Note: the PDK is modified. The flow below ran on ASAP7 with modified .lib files, in which the cells' delays, pin capacitances and power were randomly rescaled. The results are therefore not those of the original ASAP7. The other PDK files (.lef, .gds, wire RC) are unchanged.

===== src/rtl/fsx_timing_gen.sv =====
// rtl/fsx_timing_gen.sv - raster timing generator with scaled coordinates and fetch strobe.
// Define FSX_CSYNC_EN to build the registered composite-sync output.
module fsx_timing_gen #(
   parameter int unsigned H_ACTIVE   = 640,
   parameter int unsigned H_FP       = 16,
   parameter int unsigned H_SYNC     = 96,
   parameter int unsigned H_BP       = 48,
   parameter int unsigned V_ACTIVE   = 480,
   parameter int unsigned V_FP       = 10,
   parameter int unsigned V_SYNC     = 2,
   parameter int unsigned V_BP       = 33,
   parameter logic        HS_POL     = 1'b0,
   parameter logic        VS_POL     = 1'b0,
   parameter int unsigned SCALE_LOG2 = 0,
   parameter int unsigned CNT_W      = 12
) (
   input  logic             clkPixel,
   input  logic             nreset,
   input  logic             enable,
   output logic [CNT_W-1:0] h_count,
   output logic [CNT_W-1:0] v_count,
   output logic [CNT_W-1:0] x,
   output logic [CNT_W-1:0] y,
   output logic             hsync,
   output logic             vsync,
   output logic             csync,
   output logic             blank,
   output logic             pixelFetch,
   output logic             lineStart,
   output logic             frameDrawn
);

   localparam int unsigned H_TOTAL = H_ACTIVE + H_FP + H_SYNC + H_BP;
   localparam int unsigned V_TOTAL = V_ACTIVE + V_FP + V_SYNC + V_BP;

   localparam logic [CNT_W-1:0] H_LAST     = CNT_W'(H_TOTAL - 1);
   localparam logic [CNT_W-1:0] V_LAST     = CNT_W'(V_TOTAL - 1);
   localparam logic [CNT_W-1:0] H_ACT      = CNT_W'(H_ACTIVE);
   localparam logic [CNT_W-1:0] V_ACT      = CNT_W'(V_ACTIVE);
   localparam logic [CNT_W-1:0] V_ACT_M1   = CNT_W'(V_ACTIVE - 1);
   localparam logic [CNT_W-1:0] HS_START   = CNT_W'(H_ACTIVE + H_FP);
   localparam logic [CNT_W-1:0] HS_END     = CNT_W'(H_ACTIVE + H_FP + H_SYNC - 1);
   localparam logic [CNT_W-1:0] VS_START   = CNT_W'(V_ACTIVE + V_FP);
   localparam logic [CNT_W-1:0] VS_END     = CNT_W'(V_ACTIVE + V_FP + V_SYNC - 1);
   localparam logic [CNT_W-1:0] SCALE_MASK = CNT_W'((1 << SCALE_LOG2) - 1);

   generate
      if (SCALE_LOG2 > 2 ||
          (H_ACTIVE % (1 << SCALE_LOG2)) != 0 ||
          (V_ACTIVE % (1 << SCALE_LOG2)) != 0) begin : g_bad_cfg
         $error("fsx_timing_gen: SCALE_LOG2 out of range or active size not divisible by scale");
      end
   endgenerate

   logic [CNT_W-1:0] h_nxt;
   logic [CNT_W-1:0] v_nxt;
   logic [CNT_W-1:0] h_nn;
   logic             blank_d;
   logic             hs_act_d;
   logic             vs_act_d;
   logic             fetch_d;
   logic             line_d;
   logic             frame_d;

   // Every registered output is decoded from the position being loaded, so it lines up with h_count.
   always_comb begin
      h_nxt    = h_count + 1'b1;
      v_nxt    = v_count;
      h_nn     = '0;
      fetch_d  = 1'b0;
      if (h_count == H_LAST) begin
         h_nxt = '0;
         v_nxt = (v_count == V_LAST) ? '0 : v_count + 1'b1;
      end
      blank_d  = (h_nxt >= H_ACT) || (v_nxt >= V_ACT);
      hs_act_d = (h_nxt >= HS_START) && (h_nxt <= HS_END);
      vs_act_d = (v_nxt >= VS_START) && (v_nxt <= VS_END);
      line_d   = (h_nxt == '0);
      frame_d  = (h_nxt == '0) && (v_nxt == V_ACT);
      // Strobe looks one position ahead; pixel 0 of line 0 is not prefetched across the frame wrap.
      if (h_nxt == H_LAST) begin
         fetch_d = (v_nxt < V_ACT_M1);
      end else begin
         h_nn    = h_nxt + 1'b1;
         fetch_d = (h_nn < H_ACT) && (v_nxt < V_ACT) && ((h_nn & SCALE_MASK) == '0);
      end
   end

   always_ff @(posedge clkPixel or negedge nreset) begin
      if (!nreset) begin
         h_count    <= '0;
         v_count    <= '0;
         x          <= '0;
         y          <= '0;
         blank      <= 1'b0;
         hsync      <= ~HS_POL;
         vsync      <= ~VS_POL;
         pixelFetch <= 1'b0;
         lineStart  <= 1'b0;
         frameDrawn <= 1'b0;
      end else if (enable) begin
         h_count    <= h_nxt;
         v_count    <= v_nxt;
         x          <= blank_d ? '0 : (h_nxt >> SCALE_LOG2);
         y          <= blank_d ? '0 : (v_nxt >> SCALE_LOG2);
         blank      <= blank_d;
         hsync      <= hs_act_d ? HS_POL : ~HS_POL;
         vsync      <= vs_act_d ? VS_POL : ~VS_POL;
         pixelFetch <= fetch_d;
         lineStart  <= line_d;
         frameDrawn <= frame_d;
      end else begin
         pixelFetch <= 1'b0;
         lineStart  <= 1'b0;
         frameDrawn <= 1'b0;
      end
   end

`ifdef FSX_CSYNC_EN
   always_ff @(posedge clkPixel or negedge nreset) begin
      if (!nreset) begin
         csync <= ~HS_POL;
      end else if (enable) begin
         csync <= (hs_act_d || vs_act_d) ? HS_POL : ~HS_POL;
      end
   end
`else
   assign csync = ~HS_POL;
`endif

endmodule


===== config.mk =====
export PLATFORM = asap7
export DESIGN_NAME = fsx_timing_gen
export DESIGN_NICKNAME = d
export VERILOG_FILES = /design/src/rtl/fsx_timing_gen.sv
export SDC_FILE = /design/constraint.sdc
export NUM_CORES = 1
export LEC_CHECK = 0
export BUFFER_PORTS_ARGS = -buffer_cell BUFx4_ASAP7_75t_R
export CAP_MARGIN = 0
export CORE_UTILIZATION = 24
export CORNER = TC
export CTS_BUF_LIST = BUFx8_ASAP7_75t_R
export CTS_CLUSTER_DIAMETER = 5
export DETAILED_ROUTE_END_ITERATION = 10
export GPL_TIMING_DRIVEN = 0
export HOLD_SLACK_MARGIN = 6.0
export PLACE_DENSITY = 0.54
export SYNTH_ARGS = -nofsm -noshare
export SYNTH_HDL_FRONTEND = slang
export SYNTH_SLANG_ARGS = --single-unit
export TC_NLDM_LIB_FILES = /design/modified/asap7sc7p5t_AO_RVT_TT_nldm_211120.lib /design/modified/asap7sc7p5t_INVBUF_RVT_TT_nldm_220122.lib /design/modified/asap7sc7p5t_OA_RVT_TT_nldm_211120.lib /design/modified/asap7sc7p5t_SIMPLE_RVT_TT_nldm_211120.lib /design/modified/asap7sc7p5t_SEQ_RVT_TT_nldm_220123.lib
export TNS_END_PERCENT = 100

===== constraint.sdc =====
# times in ps, capacitances in fF
create_clock -name clkPixel -period 850 [get_ports clkPixel]
set_input_delay 42.5 -clock clkPixel [delete_from_list [all_inputs] [get_ports clkPixel]]
set_output_delay 42.5 -clock clkPixel [all_outputs]
set_load 1 [all_outputs]

===== asap7_excerpts/config.mk =====
# Some lines of asap7/config.mk
# The design's config.mk overrides what is set with ?=.
export DONT_USE_CELLS          = *x1p*_ASAP7* *xp*_ASAP7*
export DONT_USE_CELLS          += SDF* ICG*
export PLACE_DENSITY ?= 0.60
export MIN_ROUTING_LAYER       ?= M2
export MIN_CLK_ROUTING_LAYER   ?= M4
export MAX_ROUTING_LAYER       ?= M7

===== asap7_excerpts/tech.lef =====
# Some lines of asap7/lef/asap7_tech_1x_201209.lef
LAYER M1
  TYPE ROUTING ;
  DIRECTION VERTICAL ;
  PITCH 0.036 ;
  WIDTH 0.018 ;
END M1
LAYER M2
  TYPE ROUTING ;
  DIRECTION HORIZONTAL ;
  WIDTH 0.018 ;
  PITCH 0.045 0.036 ;
END M2
LAYER M3
  TYPE ROUTING ;
  DIRECTION VERTICAL ;
  PITCH 0.036 ;
  WIDTH 0.018 ;
END M3
LAYER M4
  TYPE ROUTING ;
  DIRECTION HORIZONTAL ;
  PITCH 0.048 ;
  WIDTH 0.024 ;
END M4
LAYER M5
  TYPE ROUTING ;
  DIRECTION VERTICAL ;
  PITCH 0.048 ;
  WIDTH 0.024 ;
END M5
LAYER M6
  TYPE ROUTING ;
  DIRECTION HORIZONTAL ;
  PITCH 0.064 ;
  WIDTH 0.032 ;
END M6
LAYER M7
  TYPE ROUTING ;
  DIRECTION VERTICAL ;
  PITCH 0.064 ;
  WIDTH 0.032 ;
  TYPE ROUTING ;
  DIRECTION VERTICAL ;
END M7
# Some lines of asap7/lef/asap7sc7p5t_28_R_1x_220121a.lef
SITE asap7sc7p5t
  CLASS CORE ;
  SIZE 0.054 BY 0.270 ;
END asap7sc7p5t

===== asap7_excerpts/setRC.tcl =====
# Some lines of asap7/setRC.tcl
# Resistance in kohm and capacitance in fF, per um of wire. Final timing uses extracted values instead.
set_layer_rc -layer M2 -resistance 4.62311E-02 -capacitance 1.84542E-01
set_layer_rc -layer M3 -resistance 3.63251E-02 -capacitance 1.53955E-01
set_layer_rc -layer M4 -resistance 2.03083E-02 -capacitance 1.89434E-01
set_layer_rc -layer M5 -resistance 1.93005E-02 -capacitance 1.71593E-01
set_layer_rc -layer M6 -resistance 1.18619E-02 -capacitance 1.76146E-01
set_layer_rc -layer M7 -resistance 1.25311E-02 -capacitance 1.47030E-01
set_wire_rc -signal -resistance 3.23151E-02 -capacitance 1.73323E-01
set_wire_rc -clock -resistance 5.13971E-02 -capacitance 1.44549E-01

===== asap7_excerpts/modified/cells.lib =====
/* modified .lib (not the original values) */
/* An excerpt, not the whole library; the values are the modified ones that the flow read. Cells:
   for some kinds of gate, the type with the most total area after synthesis of the first run. It
   also covers part of the worst setup path after layout of the first run. Some of that path's arcs
   have their delay table, with only the index points near the path's slews and loads. Where several
   tables fit an arc's edges, the slowest sets its delay; tables that set no delay on this path are
   left out. The other tables are samples, cut to their first index points. Units and nominal
   conditions, the same in each file, are given once. Everything else is left out. */
/* /design/modified/asap7sc7p5t_AO_RVT_TT_nldm_211120.lib (modified) */
library (asap7sc7p5t_AO_RVT_TT_nldm_211120) {
  delay_model : table_lookup;
  capacitive_load_unit (1,ff);
  leakage_power_unit : "1pW";
  time_unit : "1ps";
  voltage_unit : "1V";
  input_threshold_pct_fall : 50;
  input_threshold_pct_rise : 50;
  nom_voltage : 0.7;
  output_threshold_pct_fall : 50;
  output_threshold_pct_rise : 50;
  slew_lower_threshold_pct_fall : 10;
  slew_lower_threshold_pct_rise : 10;
  slew_upper_threshold_pct_fall : 90;
  slew_upper_threshold_pct_rise : 90;
  lu_table_template (delay_template_7x7_x1) {
    variable_1 : input_net_transition;
    variable_2 : total_output_net_capacitance;
  }
  cell (AO22x2_ASAP7_75t_R) {
    area : 0.1458;
    leakage_power () {
      value : 203.245;
    }
    pin (Y) {
      direction : output;
      function : "(A1 * A2) + (B1 * B2)";
    }
    pin (A1) {
      direction : input;
      capacitance : 0.448971;
      rise_capacitance : 0.448971;
      fall_capacitance : 0.44805;
    }
    pin (A2) {
      direction : input;
      capacitance : 0.491637;
      rise_capacitance : 0.485862;
      fall_capacitance : 0.491637;
    }
    pin (B1) {
      direction : input;
      capacitance : 0.480576;
      rise_capacitance : 0.480576;
      fall_capacitance : 0.473215;
    }
    pin (B2) {
      direction : input;
      capacitance : 0.514704;
      rise_capacitance : 0.514678;
      fall_capacitance : 0.514704;
    }
  }
  cell (AO32x1_ASAP7_75t_R) {
    area : 0.11664;
    pin (Y) {
      direction : output;
      function : "(A1 * A2 * A3) + (B1 * B2)";
      timing () {
        related_pin : "A2";
        timing_sense : positive_unate;
        timing_type : combinational;
        when : "(A1 * A3 * B1 * !B2)";
        cell_rise (delay_template_7x7_x1) {
          index_1 ("10, 20, 40");
          index_2 ("0.72, 1.44, 2.88");
          values ( \
            "27.5865, 31.9491, 39.4774", \
            "30.3656, 34.7229, 42.2544", \
            "35.1838, 39.6286, 47.2309" \
          );
        }
      }
    }
    pin (A1) {
      direction : input;
      capacitance : 0.442111;
      rise_capacitance : 0.43869;
      fall_capacitance : 0.442111;
    }
    pin (A2) {
      direction : input;
      capacitance : 0.366847;
      rise_capacitance : 0.366847;
      fall_capacitance : 0.3636;
    }
    pin (A3) {
      direction : input;
      capacitance : 0.409488;
      rise_capacitance : 0.409488;
      fall_capacitance : 0.405725;
    }
    pin (B1) {
      direction : input;
      capacitance : 0.389885;
      rise_capacitance : 0.389885;
      fall_capacitance : 0.389873;
    }
    pin (B2) {
      direction : input;
      capacitance : 0.352997;
      rise_capacitance : 0.352997;
      fall_capacitance : 0.348017;
    }
  }
}
/* /design/modified/asap7sc7p5t_INVBUF_RVT_TT_nldm_220122.lib (modified) */
library (asap7sc7p5t_INVBUF_RVT_TT_nldm_211120) {
  lu_table_template (delay_template_7x7_x1) {
    variable_1 : input_net_transition;
    variable_2 : total_output_net_capacitance;
  }
  power_lut_template (power_template_7x7_x1) {
    variable_1 : input_transition_time;
    variable_2 : total_output_net_capacitance;
  }
  cell (BUFx2_ASAP7_75t_R) {
    area : 0.0729;
    leakage_power () {
      value : 98.2267;
    }
    pin (Y) {
      direction : output;
      function : "A";
    }
    pin (A) {
      direction : input;
      capacitance : 0.528936;
      rise_capacitance : 0.528936;
      fall_capacitance : 0.528888;
    }
  }
  cell (BUFx3_ASAP7_75t_R) {
    area : 0.08748;
    pin (Y) {
      direction : output;
      function : "A";
      timing () {
        related_pin : "A";
        timing_sense : positive_unate;
        timing_type : combinational;
        cell_fall (delay_template_7x7_x1) {
          index_1 ("20, 40");
          index_2 ("5.76, 11.52");
          values ( \
            "26.2944, 32.4075", \
            "32.3528, 38.6484" \
          );
        }
      }
    }
    pin (A) {
      direction : input;
      capacitance : 0.623294;
      rise_capacitance : 0.623294;
      fall_capacitance : 0.62327;
    }
  }
  cell (INVx1_ASAP7_75t_R) {
    area : 0.04374;
    leakage_power () {
      value : 31.2069;
    }
    pin (Y) {
      direction : output;
      function : "!A";
      timing () {
        related_pin : "A";
        timing_sense : negative_unate;
        timing_type : combinational;
        cell_rise (delay_template_7x7_x1) {
          index_1 ("5, 10");
          index_2 ("0.72, 1.44, 2.88");
          values ( \
            "7.39065, 10.5301, 16.6658", \
            "9.30832, 12.429, 18.5248" \
          );
        }
      }
      internal_power () {
        related_pin : "A";
        rise_power (power_template_7x7_x1) {
          index_1 ("5, 10");
          index_2 ("0.72, 1.44, 2.88");
          values ( \
            "0.132518, 0.135985, 0.138328", \
            "0.126698, 0.129969, 0.130971" \
          );
        }
      }
    }
    pin (A) {
      direction : input;
      capacitance : 0.508341;
      rise_capacitance : 0.508341;
      fall_capacitance : 0.508111;
    }
  }
}
/* /design/modified/asap7sc7p5t_OA_RVT_TT_nldm_211120.lib (modified) */
library (asap7sc7p5t_OA_RVT_TT_nldm_211120) {
  lu_table_template (delay_template_7x7_x1) {
    variable_1 : input_net_transition;
    variable_2 : total_output_net_capacitance;
  }
  cell (OA21x2_ASAP7_75t_R) {
    area : 0.10206;
    leakage_power () {
      value : 126.254;
    }
    pin (Y) {
      direction : output;
      function : "(A1 * B) + (A2 * B)";
    }
    pin (A1) {
      direction : input;
      capacitance : 0.432654;
      rise_capacitance : 0.426773;
      fall_capacitance : 0.432654;
    }
    pin (A2) {
      direction : input;
      capacitance : 0.456215;
      rise_capacitance : 0.455461;
      fall_capacitance : 0.456215;
    }
    pin (B) {
      direction : input;
      capacitance : 0.44667;
      rise_capacitance : 0.44667;
      fall_capacitance : 0.440787;
    }
  }
  cell (OAI21x1_ASAP7_75t_R) {
    area : 0.11664;
    pin (Y) {
      direction : output;
      function : "(!A1 * !A2) + (!B)";
      timing () {
        related_pin : "B";
        timing_sense : negative_unate;
        timing_type : combinational;
        when : "(!A1 * A2)";
        cell_rise (delay_template_7x7_x1) {
          index_1 ("20, 40");
          index_2 ("1.44, 2.88, 5.76");
          values ( \
            "12.8903, 16.6827, 22.8268", \
            "17.3669, 22.5902, 30.5313" \
          );
        }
      }
    }
    pin (A1) {
      direction : input;
      capacitance : 0.867672;
      rise_capacitance : 0.867672;
      fall_capacitance : 0.855699;
    }
    pin (A2) {
      direction : input;
      capacitance : 0.742948;
      rise_capacitance : 0.742948;
      fall_capacitance : 0.742889;
    }
    pin (B) {
      direction : input;
      capacitance : 0.975538;
      rise_capacitance : 0.973869;
      fall_capacitance : 0.975538;
    }
  }
}
/* /design/modified/asap7sc7p5t_SIMPLE_RVT_TT_nldm_211120.lib (modified) */
library (asap7sc7p5t_SIMPLE_RVT_TT_nldm_211120) {
  lu_table_template (delay_template_7x7_x1) {
    variable_1 : input_net_transition;
    variable_2 : total_output_net_capacitance;
  }
  power_lut_template (power_template_7x7_x1) {
    variable_1 : input_transition_time;
    variable_2 : total_output_net_capacitance;
  }
  cell (AND4x1_ASAP7_75t_R) {
    area : 0.10206;
    leakage_power () {
      value : 78.3086;
    }
    pin (Y) {
      direction : output;
      function : "(A * B * C * D)";
    }
    pin (A) {
      direction : input;
      capacitance : 0.523266;
      rise_capacitance : 0.522247;
      fall_capacitance : 0.523266;
    }
    pin (B) {
      direction : input;
      capacitance : 0.486218;
      rise_capacitance : 0.486218;
      fall_capacitance : 0.476229;
    }
    pin (C) {
      direction : input;
      capacitance : 0.483388;
      rise_capacitance : 0.483388;
      fall_capacitance : 0.471759;
    }
    pin (D) {
      direction : input;
      capacitance : 0.499646;
      rise_capacitance : 0.499646;
      fall_capacitance : 0.488226;
    }
  }
  cell (AND5x2_ASAP7_75t_R) {
    area : 0.2916;
    pin (Y) {
      direction : output;
      function : "(A * B * C * D * E)";
      timing () {
        related_pin : "C";
        timing_sense : positive_unate;
        timing_type : combinational;
        cell_rise (delay_template_7x7_x1) {
          index_1 ("20, 40, 80");
          index_2 ("5.76, 11.52");
          values ( \
            "66.0474, 82.98", \
            "70.9846, 87.9157", \
            "78.8474, 96.156" \
          );
        }
      }
    }
    pin (A) {
      direction : input;
      capacitance : 0.877725;
      rise_capacitance : 0.872573;
      fall_capacitance : 0.877725;
    }
    pin (B) {
      direction : input;
      capacitance : 0.835094;
      rise_capacitance : 0.835094;
      fall_capacitance : 0.805051;
    }
    pin (C) {
      direction : input;
      capacitance : 0.86048;
      rise_capacitance : 0.86048;
      fall_capacitance : 0.829858;
    }
    pin (D) {
      direction : input;
      capacitance : 0.833904;
      rise_capacitance : 0.833904;
      fall_capacitance : 0.797878;
    }
    pin (E) {
      direction : input;
      capacitance : 0.822742;
      rise_capacitance : 0.822742;
      fall_capacitance : 0.788126;
    }
  }
  cell (NAND2x1_ASAP7_75t_R) {
    area : 0.08748;
    leakage_power () {
      value : 64.7772;
    }
    pin (Y) {
      direction : output;
      function : "(!A) + (!B)";
      timing () {
        related_pin : "A";
        timing_sense : negative_unate;
        timing_type : combinational;
        cell_rise (delay_template_7x7_x1) {
          index_1 ("5, 10, 20");
          index_2 ("0.72, 1.44");
          values ( \
            "10.4809, 13.4747", \
            "12.2134, 15.3055", \
            "15.9082, 18.942" \
          );
        }
      }
    }
    pin (A) {
      direction : input;
      capacitance : 0.802048;
      rise_capacitance : 0.802048;
      fall_capacitance : 0.772717;
    }
    pin (B) {
      direction : input;
      capacitance : 0.802168;
      rise_capacitance : 0.800963;
      fall_capacitance : 0.802168;
    }
  }
  cell (NOR2x1_ASAP7_75t_R) {
    area : 0.08748;
    leakage_power () {
      value : 50.0583;
    }
    pin (Y) {
      direction : output;
      function : "(!A * !B)";
      timing () {
        related_pin : "A";
        timing_sense : negative_unate;
        timing_type : combinational;
        cell_rise (delay_template_7x7_x1) {
          index_1 ("5, 10");
          index_2 ("0.72, 1.44");
          values ( \
            "13.6743, 17.808", \
            "15.8897, 20.056" \
          );
        }
      }
    }
    pin (A) {
      direction : input;
      capacitance : 1.08147;
      rise_capacitance : 1.04084;
      fall_capacitance : 1.08147;
    }
    pin (B) {
      direction : input;
      capacitance : 1.09855;
      rise_capacitance : 1.09855;
      fall_capacitance : 1.09589;
    }
  }
  cell (OR4x1_ASAP7_75t_R) {
    area : 0.10206;
    pin (Y) {
      direction : output;
      function : "(A) + (B) + (C) + (D)";
      timing () {
        related_pin : "D";
        timing_sense : positive_unate;
        timing_type : combinational;
        cell_fall (delay_template_7x7_x1) {
          index_1 ("40, 80");
          index_2 ("0.72, 1.44, 2.88");
          values ( \
            "66.1602, 72.4237, 82.532", \
            "73.7016, 80.1609, 90.67" \
          );
        }
      }
    }
    pin (A) {
      direction : input;
      capacitance : 0.649831;
      rise_capacitance : 0.649831;
      fall_capacitance : 0.645823;
    }
    pin (B) {
      direction : input;
      capacitance : 0.601522;
      rise_capacitance : 0.589771;
      fall_capacitance : 0.601522;
    }
    pin (C) {
      direction : input;
      capacitance : 0.597077;
      rise_capacitance : 0.585362;
      fall_capacitance : 0.597077;
    }
    pin (D) {
      direction : input;
      capacitance : 0.618283;
      rise_capacitance : 0.604723;
      fall_capacitance : 0.618283;
    }
  }
  cell (OR5x1_ASAP7_75t_R) {
    area : 0.11664;
    leakage_power () {
      value : 53.7755;
    }
    pin (Y) {
      direction : output;
      function : "(A) + (B) + (C) + (D) + (E)";
    }
    pin (A) {
      direction : input;
      capacitance : 0.56316;
      rise_capacitance : 0.56316;
      fall_capacitance : 0.561674;
    }
    pin (B) {
      direction : input;
      capacitance : 0.511937;
      rise_capacitance : 0.49939;
      fall_capacitance : 0.511937;
    }
    pin (C) {
      direction : input;
      capacitance : 0.510127;
      rise_capacitance : 0.49722;
      fall_capacitance : 0.510127;
    }
    pin (D) {
      direction : input;
      capacitance : 0.510813;
      rise_capacitance : 0.498175;
      fall_capacitance : 0.510813;
    }
    pin (E) {
      direction : input;
      capacitance : 0.551479;
      rise_capacitance : 0.537925;
      fall_capacitance : 0.551479;
    }
  }
  cell (TIEHIx1_ASAP7_75t_R) {
    area : 0.04374;
    leakage_power () {
      value : 0.885601;
    }
    pin (H) {
      direction : output;
      function : "1";
    }
  }
  cell (XNOR2x2_ASAP7_75t_R) {
    area : 0.16038;
    leakage_power () {
      value : 217.614;
    }
    pin (Y) {
      direction : output;
      function : "(A * B) + (!A * !B)";
      timing () {
        related_pin : "A";
        timing_sense : positive_unate;
        timing_type : combinational;
        when : "B";
        cell_rise (delay_template_7x7_x1) {
          index_1 ("5, 10, 20");
          index_2 ("1.44, 2.88, 5.76");
          values ( \
            "21.0035, 24.5481, 30.6354", \
            "22.1109, 25.655, 31.7435", \
            "24.2671, 27.7996, 33.8654" \
          );
        }
      }
      internal_power () {
        related_pin : "B";
        when : "!A";
        rise_power (power_template_7x7_x1) {
          index_1 ("5, 10");
          index_2 ("1.44, 2.88, 5.76");
          values ( \
            "0.494588, 0.502504, 0.510283", \
            "0.490589, 0.498177, 0.505672" \
          );
        }
      }
    }
    pin (A) {
      direction : input;
      capacitance : 0.758671;
      rise_capacitance : 0.755347;
      fall_capacitance : 0.758671;
    }
    pin (B) {
      direction : input;
      capacitance : 0.733471;
      rise_capacitance : 0.733471;
      fall_capacitance : 0.651901;
    }
  }
}
/* /design/modified/asap7sc7p5t_SEQ_RVT_TT_nldm_220123.lib (modified) */
library (asap7sc7p5t_SEQ_RVT_TT_nldm_220123) {
  lu_table_template (delay_template_7x7) {
    variable_1 : input_net_transition;
    variable_2 : total_output_net_capacitance;
  }
  power_lut_template (passive_power_template_7x1) {
    variable_1 : input_transition_time;
  }
  cell (DFFASRHQNx1_ASAP7_75t_R) {
    area : 0.37908;
    leakage_power () {
      value : 271.242;
    }
    pin (QN) {
      direction : output;
      function : "IQN";
      timing () {
        related_pin : "CLK";
        timing_sense : non_unate;
        timing_type : rising_edge;
        cell_fall (delay_template_7x7) {
          index_1 ("5, 10, 20, 40");
          index_2 ("2.88, 5.76");
          values ( \
            "106.201, 127.42", \
            "108.934, 130.152", \
            "114.244, 135.466", \
            "123.199, 144.427" \
          );
        }
      }
    }
    pin (CLK) {
      direction : input;
      capacitance : 0.384206;
      rise_capacitance : 0.384206;
      fall_capacitance : 0.38271;
      internal_power () {
        when : "(!D * !RESETN * !SETN * !QN)";
        rise_power (passive_power_template_7x1) {
          index_1 ("5, 10");
          values ( \
            "0.320417, 0.31693" \
          );
        }
      }
    }
    pin (D) {
      direction : input;
      capacitance : 0.466194;
      rise_capacitance : 0.466194;
      fall_capacitance : 0.463767;
    }
    pin (RESETN) {
      direction : input;
      capacitance : 0.614026;
      rise_capacitance : 0.614026;
      fall_capacitance : 0.611979;
    }
    pin (SETN) {
      direction : input;
      capacitance : 0.895944;
      rise_capacitance : 0.894109;
      fall_capacitance : 0.895944;
    }
    ff (IQN,IQNN) {
      clear : "!SETN";
      clocked_on : "CLK";
      next_state : "!D";
      preset : "!RESETN";
    }
  }
}

# results with the modified .lib
After elaboration in Yosys (flattened, before gate mapping)
Index checks and enable logic that the tools add are counted.
{"block": "totals", "reg_bits": 54, "out_inout_bits": 55, "word_cells": 43}
{"block": "classes", "n_addsub": 3, "n_lt_le_gt_ge": 9, "eq_ne": 4, "muxes": 11, "n_reduce_logical": 6}
{"operator": "$mux 12", "n": 5}
{"operator": "$add 12x1->12 const B", "n": 3}
{"operator": "$eq 12x10->1 const B", "n": 3}
{"operator": "$ge 12x10->1 const B", "n": 2}
{"operator": "$ge 12x9->1 const B", "n": 2}
{"operator": "$lt 12x9->1 const B", "n": 2}
{"operator": "$eq 12x9->1 const B", "n": 1}
{"operator": "$le 12x10->1 const B", "n": 1}
{"operator": "$le 12x9->1 const B", "n": 1}
{"operator": "$logic_not 12->1", "n": 1}
{"operator": "$lt 12x10->1 const B", "n": 1}
{"operator": "$mux 1", "n": 6}
{"operator": "$logic_and 1x1->1", "n": 4}
{"operator": "$logic_or 1x1->1", "n": 1}

Depth between registers and ports, before layout
Gate-level depths: netlist of the first run.
{"block": "logic_depth", "ltp_word": 7, "ltp_mapped": 11}

Least setup slack after synthesis of the first run
Ideal clock, no wire load.
{"block": "synth_timing", "path_type": "register to register", "startpoint": "register h_count[2]", "endpoint": "register x[5]", "arrival_ps": 614.3, "t_required_ps": 821.0, "path_slack_ps": 206.7, "path_stages_with_launch": 11, "period_less_slack_ps": 643.3, "cell_sequence": "DFFASRHQNx1 OR5x1 OR5x1 BUFx3 OR5x1 OR4x1 OAI21x1 AND5x2 BUFx3 AO32x1 BUFx3"}
{"block": "synth_via", "elab_chain_cells": 5, "elab_cells_between_ends": 8, "cone_classes": "add/sub (1); order compare (2); eq/ne (1); mux (3); reduce/logical (1)"}
{"element": "start: declaration", "line_no": "20", "rtl": "output logic [CNT_W-1:0] h_count,"}
{"element": "start signal: assignment", "line_no": "102", "rtl": "h_count <= h_nxt;"}
{"element": "$add 12x1->12 or $eq 12x10->1 (tied branches)", "line_no": "67, 71"}
{"element": "$mux 12", "line_no": "71", "rtl": "if (h_count == H_LAST) begin"}
{"element": "$ge 12x10->1 or $ge 12x9->1 (tied branches)", "line_no": "75", "rtl": "blank_d = (h_nxt >= H_ACT) || (v_nxt >= V_ACT);"}
{"element": "$logic_or 1x1->1", "line_no": "75"}
{"element": "$mux 12 *", "line_no": "104", "rtl": "x <= blank_d ? '0 : (h_nxt >> SCALE_LOG2);"}
{"element": "end signal: assignment", "line_no": "104"}
{"element": "end: declaration", "line_no": "22", "rtl": "output logic [CNT_W-1:0] x,"}
Every way passes the cells marked *; elsewhere a longest branch is shown, timed or not.
A chain may end at the register's enable or synchronous reset.

Final worst setup path of the first run
Same ends and word-level chain as after synthesis.

Use of the excerpt's cells after synthesis of the first run
{"cell_type": "DFFASRHQNx1", "n": 49, "area_um2": 18.575}
{"cell_type": "XNOR2x2", "n": 27, "area_um2": 4.330}
{"cell_type": "INVx1", "n": 57, "area_um2": 2.493}
{"cell_type": "BUFx2", "n": 23, "area_um2": 1.677}
{"cell_type": "OA21x2", "n": 13, "area_um2": 1.327}
{"cell_type": "AO22x2", "n": 9, "area_um2": 1.312}
{"cell_type": "NOR2x1", "n": 15, "area_um2": 1.312}
{"cell_type": "OR5x1", "n": 11, "area_um2": 1.283}
{"cell_type": "OR4x1", "n": 11, "area_um2": 1.123}
{"cell_type": "NAND2x1", "n": 11, "area_um2": 0.962}
{"cell_type": "AND4x1", "n": 8, "area_um2": 0.816}
{"cell_type": "OAI21x1", "n": 4, "area_um2": 0.467}
{"cell_type": "BUFx3", "n": 4, "area_um2": 0.350}
{"cell_type": "AND5x2", "n": 1, "area_um2": 0.292}
{"cell_type": "AO32x1", "n": 1, "area_um2": 0.117}
{"cell_type": "TIEHIx1", "n": 1, "area_um2": 0.044}
{"cell_type": "other types (17)", "n": 74, "area_um2": 7.786}
{"cell_type": "all cells", "n": 319, "area_um2": 44.265}

Cell delays on the worst setup path of the routed design of the first run
Loads are pin plus wire capacitance. Wire resistance can move a delay away from a plain table lookup.
{"block": "layout_launch", "path_type": "register to register", "launch_clk_at_ps": 45.7}
{"cell_type": "DFFASRHQNx1", "arc": "CLK->QN", "edge_in_out": "rise->fall", "input_wire_delay_ps": 0.0, "in_slew_ps": 15.9, "fanout": 6, "load_fF": 4.35, "cell_delay_ps": 122.6, "out_arrival_ps": 168.4}
{"cell_type": "OR5x1", "arc": "C->Y", "edge_in_out": "fall->fall", "input_wire_delay_ps": 0.5, "in_slew_ps": 78.6, "fanout": 5, "load_fF": 4.58, "cell_delay_ps": 115.6, "out_arrival_ps": 284.5}
{"cell_type": "OR5x1", "arc": "A->Y", "edge_in_out": "fall->fall", "input_wire_delay_ps": 1.0, "in_slew_ps": 71.0, "fanout": 1, "load_fF": 0.67, "cell_delay_ps": 79.7, "out_arrival_ps": 365.2}
{"cell_type": "BUFx3", "arc": "A->Y", "edge_in_out": "fall->fall", "input_wire_delay_ps": 0.0, "in_slew_ps": 24.9, "fanout": 9, "load_fF": 6.42, "cell_delay_ps": 27.8, "out_arrival_ps": 393.1}
{"cell_type": "OR5x1", "arc": "E->Y", "edge_in_out": "fall->fall", "input_wire_delay_ps": 1.3, "in_slew_ps": 19.5, "fanout": 4, "load_fF": 3.12, "cell_delay_ps": 94.0, "out_arrival_ps": 488.4}
{"cell_type": "OR4x1", "arc": "D->Y", "edge_in_out": "fall->fall", "input_wire_delay_ps": 0.1, "in_slew_ps": 53.8, "fanout": 1, "load_fF": 1.06, "cell_delay_ps": 71.7, "out_arrival_ps": 560.3}
{"cell_type": "OAI21x1", "arc": "B->Y", "edge_in_out": "fall->rise", "input_wire_delay_ps": 0.1, "in_slew_ps": 26.7, "fanout": 3, "load_fF": 2.92, "cell_delay_ps": 18.6, "out_arrival_ps": 578.9}
{"cell_type": "AND5x2", "arc": "C->Y", "edge_in_out": "rise->rise", "input_wire_delay_ps": 0.6, "in_slew_ps": 37.3, "fanout": 2, "load_fF": 1.31, "cell_delay_ps": 57.2, "out_arrival_ps": 636.7}
{"cell_type": "BUFx3", "arc": "A->Y", "edge_in_out": "rise->rise", "input_wire_delay_ps": 0.0, "in_slew_ps": 20.8, "fanout": 10, "load_fF": 6.58, "cell_delay_ps": 26.3, "out_arrival_ps": 663.0}
{"cell_type": "AO32x1", "arc": "A2->Y", "edge_in_out": "rise->rise", "input_wire_delay_ps": 0.6, "in_slew_ps": 22.9, "fanout": 1, "load_fF": 0.72, "cell_delay_ps": 31.1, "out_arrival_ps": 694.7}
{"cell_type": "BUFx3", "arc": "A->Y", "edge_in_out": "rise->rise", "input_wire_delay_ps": 0.1, "in_slew_ps": 16.8, "fanout": 1, "load_fF": 0.51, "cell_delay_ps": 16.7, "out_arrival_ps": 711.5}
{"block": "layout_path_end", "arrival_ps": 711.6, "t_required_ps": 873.1, "path_slack_ps": 161.5}

# results with the modified .lib
==> results_dict.tcl, run 1 <==
set metrics [dict create \
    status "finished, final reports clean" \
    dieArea_um2 242.7 \
    syn_avg_cell_area_um2 0.1388 \
    vias 3201 \
    swShare 0.3518 \
    synth_top_area_cell "DFFASRHQNx1" \
    ant_nets 0 \
    hp-class "in -> async" \
    tritoncts.num_buffers 5 \
    switching_power_w 0.00007300 \
    finalClockSkew_ps 3.257 \
    power.total_w 0.0002075 \
    clockBufferDepth 2 \
    critPathMaxFanout 10 \
    vias_per_cell 5.994 \
    grt_setup_unrepaired "no" \
    antenna_cells 0 \
    startpoint_type "flop" \
    gp_routability_congestion 0.5322 \
    n_fill_cell 898 \
    final-setup-viol-count 0 \
    cp-endpoint "x[5]$_DFFE_PN0P_" \
    cts_root_buffer "BUFx8" \
    r2r_setup_slack_ps 161 \
    clock_sinks 49 \
    fp-row-count 50 \
    ys_ff_latch 49 \
    synth_top_area_share 0.4196 \
    grt_overflow_total 0 \
    place_hpwl_um 772.8 \
    grt_pass1_wl_um 1585 \
    r2r-start "h_count[2]$_DFFE_PN0P_" \
    combPwrFrac 0.430 \
    crit_required_ps 873 \
    syn_area_um2 44.27 \
    ys_seq_area_frac 0.4196 \
    yosysUniqueCellTypes 33 \
    drtIter0Drc 27 \
    layout_commonest_cell "INVx1" \
    grt.total_usage 0.05105 \
    fmax_mhz 1452 \
    htreeDepth 2 \
    leakage_nw 35.32 \
    die_y_um 15.58 \
    slowest_delay_ps 123 \
    cellPowerDensity_mw_per_mm2 3697 \
    drive_above_1_share 0.3733 \
    routed_wirelength_um 997 \
    fin_crit_ps 688.5 \
    area_growth_pct 26.81 \
    grt_pass1_vias 2954 \
    start_util 0.2419 \
    arrival_ps 712 \
    die_w_um 15.58 \
    maxCapViolations 0 \
    io_pins 58 \
    grt_max_degree 48 \
    postSynthCellCount 319 \
    clock_latency_ps 47 \
    wl_per_cell_um 1.867 \
    synth_ff_type "DFFASRHQNx1" \
    async_flop_share 1.000 \
    fin_crit_sh 0.8100 \
    synth_area_leaders "DFFASRHQNx1 (42%), XNOR2x2 (9.8%), INVx1 (5.6%), BUFx2 (3.8%), OA21x2 (3.0%)" \
    critPathKind "reg -> reg" \
    startpoint "h_count[2]$_DFFE_PN0P_" \
    layout_common_cells "INVx1 (57), BUFx4 (51), TIEHIx1 (50)" \
    worstSetupEndpointType "flop" \
    nets 436 \
    finalMaxSlewViolations 0 \
    core_area_um2 183.0 \
    tightest_slew_ps 109.4 \
    internal_power_w 0.0001345 \
    ys_warn_count 1 \
    slew_headroom 0.6581 \
    clkTransAtPathRegs_ps 17 \
    rr_worst_depth 10 \
    port_buffers 51 \
    tns_ps 0 \
    power_frac_clock 0.185 \
    path_cells "OR5x1 -> OR5x1 -> BUFx3 -> OR5x1 -> OR4x1 -> OAI21x1 -> AND5x2 -> BUFx3 -> AO32x1 -> BUFx3" \
    slowest_stage "DFFASRHQNx1" \
    ir_worst_vdd_mv 1.016 \
    hold_viol 0 \
    p_seq_frac 0.384 \
    cts_tree "built" \
    first_pass_iters 3 \
    r2r-end "x[5]$_DFFE_PN0P_" \
    remaining_drc_errors 0 \
]
-- cell families after synthesis --
family | after synthesis | synth area share
buffers and inverters | 85 | 0.1054
XOR/XNOR | 28 | 0.1014
flip-flops | 49 | 0.4196
AND/OR/NAND/NOR | 97 | 0.2154
AO/OA/AOI/OAI | 58 | 0.1561
other | 2 | 0.001976
-- power groups by stage --
stage          logic [W]  registers, W  clock network (W)
6_report       0.0000893     0.0000798          0.0000384
3_3_place_gp   0.0000890     0.0000811                  0
4_1_cts        0.0000899     0.0000798          0.0000399
2_1_floorplan  0.0000697     0.0000802                  0
5_1_grt        0.0000948     0.0000804          0.0000417
3_5_place_dp   0.0000894     0.0000813                  0
-- flip-flops by register name, summed over array words and instances, names as in the netlist, 9 cells and up --
name,flops
v_count,12
h_count,12
y,9
x,10
-- metrics by stage --
step	area, um2	std cells	setup slack, ps	utilization	hold WS, ps
2_1_floorplan	46.58	372	206.7	-	0.3652
3_3_place_gp	54.70	523	165.8	0.2990	45.99
5_1_grt	56.13	534	142.3	0.3068	15.69
3_5_place_dp	54.70	523	165.6	0.2990	46.25
6_report	56.13	534	161.5	0.3068	15.09
4_1_cts	56.13	534	161.6	0.3068	19.37
-- area by class of cell --
| class | count | area, um2 | share of cell area |
|---|---|---|---|
| plain buffers | 28 | 2.172 | 0.03870 |
| tie cells | 55 | 2.406 | 0.04286 |
| clock buffers | 6 | 1.050 | 0.01870 |
| inverters | 57 | 2.493 | 0.04442 |
| repair buffers | 54 | 5.424 | 0.09662 |
| flip-flops and latches | 49 | 18.57 | 0.3309 |
| well taps | 100 | 2.916 | 0.05195 |
| clock inverters | 2 | 0.1604 | 0.002857 |
| multi-input cells | 183 | 20.94 | 0.3730 |
-- layer usage --
metal / track usage / routed length (um) / up-vias
M7: 0 / 0 / -
M6: 0 / 0 / 0
M5: 0.01841 / 43 / 0
M4: 0.01562 / 66 / 45
M3: 0.1006 / 484 / 151
M2: 0.1146 / 402 / 1774
M1: - / - / 1231
-- what timing repair did --
item	CTS	global route
hold buffers	3	0
hold endpoints to repair	47	0
gates resized for setup	0	0
setup buffers	0	0
-- synth_stat cells (8+ instances only) --
| cell type | count |
|---|---|
| OA21x2 | 13 |
| AO21x1 | 10 |
| AO22x2 | 9 |
| OR2x2 | 10 |
| AND3x1 | 8 |
| XNOR2x2 | 27 |
| OR4x1 | 11 |
| NOR2x1 | 15 |
| OR5x1 | 11 |
| NAND2x1 | 11 |
| AND4x1 | 8 |
| DFFASRHQNx1 | 49 |
| OR3x1 | 14 |
| AO22x1 | 9 |
| BUFx2 | 23 |
| INVx1 | 57 |
-- how the worst min path moves through the flow --
stage	from	endpoint	slack, ps
after floorplan	nreset	hsync$_DFFE_PN1P_	0.4
after global placement	nreset	v_count[10]$_DFFE_PN0P_	46
after detailed placement	nreset	v_count[11]$_DFFE_PN0P_	46
after CTS	nreset	v_count[9]$_DFFE_PN0P_	19
after global routing	nreset	v_count[9]$_DFFE_PN0P_	16
final	nreset	v_count[9]$_DFFE_PN0P_	15
-- critical path: cells and delay by family (launching register included) --
kind	cells	cell delay (ps)
and+or+nand+nor	5	418
DFF	1	123
buffers and inverters	3	71
AOI/OAI and AO/OA	2	50
(Power assumes the default switching activity.)
==> run 2: changes to the inputs <==
ABC_AREA = 1   (was default)
clock period = 580 ps   (was 850 ps; I/O delays follow)
# results with the modified .lib
==> run 2 against run 1 <==
Effect of this change:
- critical path depth rose by 5
- via count is 14% higher
- flip-flop and latch count did not move
- global-route usage hardly changed
- fmax rose by 40%
- clock skew shrank 0.52 ps
- clock power is 43% higher
- combinational power is 20% higher
- critical endpoint unchanged
- largest cell class unchanged
==> results_dict.tcl, run 2 <==
set metrics [dict create \
    synth_ff_type "DFFASRHQNx1" \
    vias_per_cell 5.475 \
    rr_worst_depth 15 \
    drive_above_1_share 0.2755 \
    crit_required_ps 602 \
    grt_setup_unrepaired "no" \
    clock_latency_ps 47 \
    critPathKind "reg -> reg" \
    cts_tree "built" \
    ys_ff_latch 49 \
    fin_crit_sh 0.8458 \
    finalMaxSlewViolations 0 \
    arrival_ps 513 \
    status "finished, final reports clean" \
    synth_most_common_cell "INVx1" \
    io_pins 58 \
    finalClockSkew_ps 2.740 \
    critPathTopFamily "simple AND/OR/NAND/NOR gates" \
    ys_top_cells_by_count "INVx1 (96), NAND2x1 (74), DFFASRHQNx1 (49)" \
    reg.largest.list "h_count: 12 flops, v_count: 12 flops, x: 10 flops" \
    ant_nets 0 \
    worstSetupEndpointType "flop" \
    layout_common_cells "INVx1 (97), NAND2x1 (74), BUFx4 (51)" \
    slew_headroom 0.4346 \
    area_growth_pct 22.49 \
    clockBufferDepth 2 \
    tns_ps 0 \
    ys_warn_count 1 \
    ir_worst_vdd_mv 1.171 \
    gp_routability_congestion 0.5145 \
    first_pass_iters 3 \
    hold_viol 0 \
    dr_wl_m4_um 73 \
    core_area_um2 222.1 \
    synth_top_area_share 0.3427 \
    remaining_drc_errors 0 \
    startpoint_type "flop" \
    m2Wirelength_um 489 \
    antenna_cells 0 \
    start_util 0.2440 \
    port_buffers 51 \
    routed_wirelength_um 1190 \
    syn_area_um2 54.19 \
    grt.total_usage 0.05153 \
    yosysUniqueCellTypes 35 \
    postCtsSetupRepairBufs 0 \
    die_y_um 17.03 \
    maxCapViolations 0 \
    drtIter0Drc 53 \
    path_cells "INVx6 -> NAND2x2 -> NOR2x2 -> NAND3x1 -> INVx2 -> NAND3x1 -> NAND2x1 -> INVx1 -> OAI21x1 -> INVx1 -> NAND3x2 -> OAI21x1 -> BUFx12f -> NAND2x2 -> INVx3" \
    clkTransAtPathRegs_ps 17 \
    slowest_delay_ps 135 \
    cts_resized 0 \
    dr_wl_m3_um 590 \
    postSynthCellCount 442 \
    layout_commonest_cell "INVx1" \
    final-setup-viol-count 0 \
    grt_pass1_wl_um 1854 \
    syn_avg_cell_area_um2 0.1226 \
    ys_seq_area_frac 0.3427 \
    fin_crit_ps 490.6 \
    fmax_mhz 2038 \
    grt_max_degree 48 \
    tritoncts.num_buffers 5 \
    grt_overflow_total 0 \
    grt_pass1_vias 3552 \
    worstSetupPathDepth 15 \
    synth_area_leaders "DFFASRHQNx1 (34%), NAND2x1 (12%), INVx1 (7.7%), NOR2x1 (5.5%), AO21x1 (5.3%)" \
    nets 561 \
    power.total_w 0.0002715 \
    cts_root_buffer "BUFx8" \
    fp-row-count 55 \
    tightest_slew_ps 180.9 \
    wl_per_cell_um 1.779 \
    htreeDepth 2 \
    leakage_nw 42.09 \
    clock_sinks 49 \
    vias 3663 \
    hp-class "in -> async" \
    die_w_um 17.03 \
    n_fill_cell 1071 \
    place_hpwl_um 953.1 \
    slowest_stage "DFFASRHQNx1" \
    cellPowerDensity_mw_per_mm2 4090 \
    synth_top_area_cell "DFFASRHQNx1" \
    path_buf_inv 6 \
    dieArea_um2 289.9 \
    async_flop_share 1.000 \
    critPathMaxFanout 10 \
]
run 2: cell types whose count changed in the layout (fill, tap and decap cells not counted), moves of 12 or more:
| cell | change |
|---|---|
| XNOR2x2 | -26 |
| INVx1 | +40 |
| INVx2 | +12 |
| OAI21x1 | +19 |
| AO21x1 | +23 |
| NAND2x1 | +63 |
| NAND3x1 | +15 |
| XOR2x2 | +12 |
| NOR2x1 | +19 |
| NAND2x2 | +18 |
run 2: cells by family (layout without fill, tap and decap cells):
| group | after synthesis | count (layout) | share of synthesized area |
|---|---|---|---|
| AO/OA/AOI/OAI | 73 | 73 | 0.1447 |
| XOR/XNOR | 15 | 15 | 0.04466 |
| buffers and inverters | 139 | 203 | 0.1418 |
| flip-flops | 49 | 49 | 0.3427 |
| other | 2 | 55 | 0.001614 |
| AND/OR/NAND/NOR | 164 | 164 | 0.3245 |
run 2: final cells by class:
| type | instances | area, um2 | share of cell area |
|---|---|---|---|
| sequential | 49 | 18.57 | 0.2798 |
| inverter | 121 | 5.992 | 0.09027 |
| clock inverter | 3 | 0.2187 | 0.003295 |
| buffer | 18 | 1.691 | 0.02548 |
| tap | 110 | 3.208 | 0.04832 |
| multi-input combinational | 252 | 27.85 | 0.4195 |
| clock buffer | 5 | 0.8748 | 0.01318 |
| tie | 55 | 2.406 | 0.03624 |
| timing repair buffer | 56 | 5.570 | 0.08390 |
run 2: repair_timing:
item | 4_1_cts | 5_1_grt
endpoints found under the setup margin | 0 | 0
hold buffers | 5 | 0
hold endpoints to repair | 49 | 0
run 2: path summary, 6_finish.rpt:
| kind | end | start | slack, ps |
|---|---|---|---|
| min | vsync$_DFFE_PN1P_ | nreset | 19 |
| max in group asynchronous | y[5]$_DFFE_PN0P_ | nreset | 480 |
| min in group clkPixel | x[0]$_DFFE_PN0P_ | enable | 30 |
| max | x[5]$_DFFE_PN0P_ | h_count[0]$_DFFE_PN0P_ | 89 |
| min reg2reg | y[6]$_DFFE_PN0P_ | y[6]$_DFFE_PN0P_ | 83 |
| max reg2reg | x[5]$_DFFE_PN0P_ | h_count[0]$_DFFE_PN0P_ | 89 |
run 2: worst register-to-register path: cells and delay by family (launching register included):
family	cells	stage delay [ps]
compound gates	2	45
buf+inv	6	115
flops	1	135
simple gates	7	172
run 2: power breakdown:
group / total (W) / internal, W / leakage [nW] / switching, W
Clock: 0.0000549 / 0.0000223 / 1.00 / 0.0000326
Sequential: 0.000109 / 0.0000967 / 6.95 / 0.0000125
Combinational: 0.000107 / 0.0000459 / 34.1 / 0.0000614
run 2: stage by stage:
step             util  setup WS, ps  hold slack [ps]  cell area, um2  cells
2_1_floorplan       -         132.5           -13.13           56.51    495
3_3_place_gp   0.2923         100.4            33.92           64.92    656
5_1_grt        0.2989         68.54            19.53           66.38    669
4_1_cts        0.2989         91.52            19.33           66.38    669
6_report       0.2989         89.41            18.74           66.38    669
3_5_place_dp   0.2923         94.80            34.93           64.92    656
run 2: metal layers:
layer	up-vias	GRT usage	share of wire
M1	1468	-	-
M2	2017	0.1185	0.41
M3	140	0.1047	0.50
M4	38	0.01493	0.061
M5	0	0.01277	0.030
M6	0	0	0
M7	-	0	0
==> run 3: changes to the inputs <==
PLACE_DENSITY = 0.53   (was 0.54)
clock period = 490 ps   (was 580 ps; I/O delays follow)
# results with the modified .lib
==> run 3 against run 2 <==
Effect of this change:
- die area did not move
- clock skew fell by 0.16 ps
- critical path type unchanged
- hold slack lost 4.5 ps
- fmax is 4.9% higher
- final cell count rose by 1.5%
- count of clock-buffer cells in the layout is the same
==> results_dict.tcl, run 3 (synthesized netlist as in run 2, its figures left out) <==
set metrics [dict create \
    status "finished, final reports clean" \
    first_pass_iters 3 \
    fmax_mhz 2138 \
    dr_wl_m4_um 76 \
    place_hpwl_um 936.9 \
    hp-class "in -> async" \
    crit_required_ps 511 \
    m2Wirelength_um 495 \
    maxCapViolations 0 \
    io_pins 58 \
    cts_root_buffer "BUFx8" \
    startpoint_type "flop" \
    vias 3753 \
    final-setup-viol-count 0 \
    fin_crit_sh 0.9545 \
    path_buf_inv 5 \
    reg.largest.list "h_count: 12 flops, v_count: 12 flops, x: 10 flops" \
    fp-row-count 55 \
    remaining_drc_errors 0 \
    fin_area_um2 67.32 \
    antenna_cells 0 \
    port_buffers 51 \
    routed_wirelength_um 1197 \
    critPathTopFamily "simple AND/OR/NAND/NOR gates" \
    ant_nets 0 \
    grt.total_usage 0.05207 \
    grt_setup_unrepaired "no" \
    gp_routability_congestion 0.5409 \
    fin_crit_ps 467.7 \
    tns_ps 0 \
    slowest_delay_ps 110 \
    grt_overflow_total 0 \
    cts_tree "built" \
    postPlaceCellArea_um2 64.92 \
    tritoncts.num_buffers 5 \
    hold_viol 0 \
    start_util 0.2440 \
    grt_pass1_wl_um 1900 \
    drive_above_1_share 0.2900 \
    wl_per_cell_um 1.763 \
    critPathKind "reg -> reg" \
    die_w_um 17.03 \
    clock_sinks 49 \
    ir_worst_vdd_mv 1.438 \
    power.total_w 0.0003271 \
    htreeDepth 2 \
    critPathMaxFanout 10 \
    area_growth_pct 24.21 \
    arrival_ps 489 \
    layout_commonest_cell "INVx1" \
    holdWs_ps 14.22 \
    cellPowerDensity_mw_per_mm2 4859 \
    clkTransAtPathRegs_ps 17 \
    grt_max_degree 48 \
    crit_top_cell "OAI21x1" \
    finalClockSkew_ps 2.576 \
    finalMaxSlewViolations 0 \
    slowest_stage "DFFASRHQNx1" \
    clock_latency_ps 47 \
    layout_common_cells "INVx1 (97), NAND2x1 (74), BUFx4 (51)" \
    slew_headroom 0.4110 \
    drtIter0Drc 58 \
    dieArea_um2 289.9 \
    worstSetupEndpointType "flop" \
    vias_per_cell 5.527 \
    tightest_slew_ps 188.5 \
    grt_pass1_vias 3681 \
    core_area_um2 222.1 \
    die_y_um 17.03 \
    path_cells "INVx2 -> NAND2x1 -> NOR2x1 -> NAND3x2 -> BUFx3 -> OAI21x1 -> OAI21x1 -> INVx1 -> NAND2x1 -> NAND3x2 -> OAI21x1 -> BUFx12f -> NAND2x2 -> INVx3" \
    nets 571 \
    leakage_nw 43.30 \
    dr_wl_m3_um 590 \
    clockBufferDepth 2 \
]
## run 3: changes by cell type in the layout (fill, tap and decap cells not counted), sizes merged
cell  previous run  this run
BUF             79        89
## run 3: cell type report
class	instances	area [um2]
plain buffers	18	1.691
clock buffers	5	0.8748
clock inverters	3	0.2187
fillers	1096	154.8
inverters	121	5.992
multi-input cells	252	27.91
flip-flops and latches	49	18.57
well taps	110	3.208
tie cells	55	2.406
repair buffers	66	6.444
## run 3: layer usage
| layer | vias to the layer above | track usage | part of all wire |
|---|---|---|---|
| M5 | 0 | 0.01291 | 0.030 |
| M7 | - | 0 | 0 |
| M3 | 129 | 0.1051 | 0.49 |
| M1 | 1488 | - | - |
| M6 | 0 | 0 | 0 |
| M2 | 2098 | 0.1213 | 0.41 |
| M4 | 38 | 0.01424 | 0.063 |
## run 3: report_power, final
| group | switching (W) | internal [W] |
|---|---|---|
| logic | 0.0000813 | 0.0000581 |
| registers | 0.00000855 | 0.000114 |
| clock network | 0.0000382 | 0.0000264 |
## run 3: path summary, 6_finish.rpt
kind	depth (start not counted)	slack [ps]	start	end
min	5	14	nreset	vsync$_DFFE_PN1P_
max in group asynchronous	5	393	nreset	x[2]$_DFFE_PN0P_
max reg2reg	14	22	h_count[4]$_DFFE_PN0P_	x[9]$_DFFE_PN0P_
max	14	22	h_count[4]$_DFFE_PN0P_	x[9]$_DFFE_PN0P_
min reg2reg	1	83	blank$_DFFE_PN0P_	blank$_DFFE_PN0P_
min in group clkPixel	4	24	enable	x[0]$_DFFE_PN0P_
## run 3: through the flow
step                      std cells  worst slack, ps    util
after detailed placement        656           0.7731  0.2923
after global routing            679            2.195  0.3031
after CTS                       671            1.865  0.2996
after floorplan                 495            42.54       -
after global placement          656            3.115  0.2923
final                           679            22.29  0.3031
## run 3: what timing repair did
item,4_1_cts,5_1_grt
hold endpoints to repair,49,0
cloned,0,0
setup buffers,2,8
resized for setup,0,1
hold buffers,5,0
setup endpoints to repair,9,12
## run 3: worst min-delay path, delay by kind of cell
family,cells,cell delay (ps)
buffers and inverters,5,80
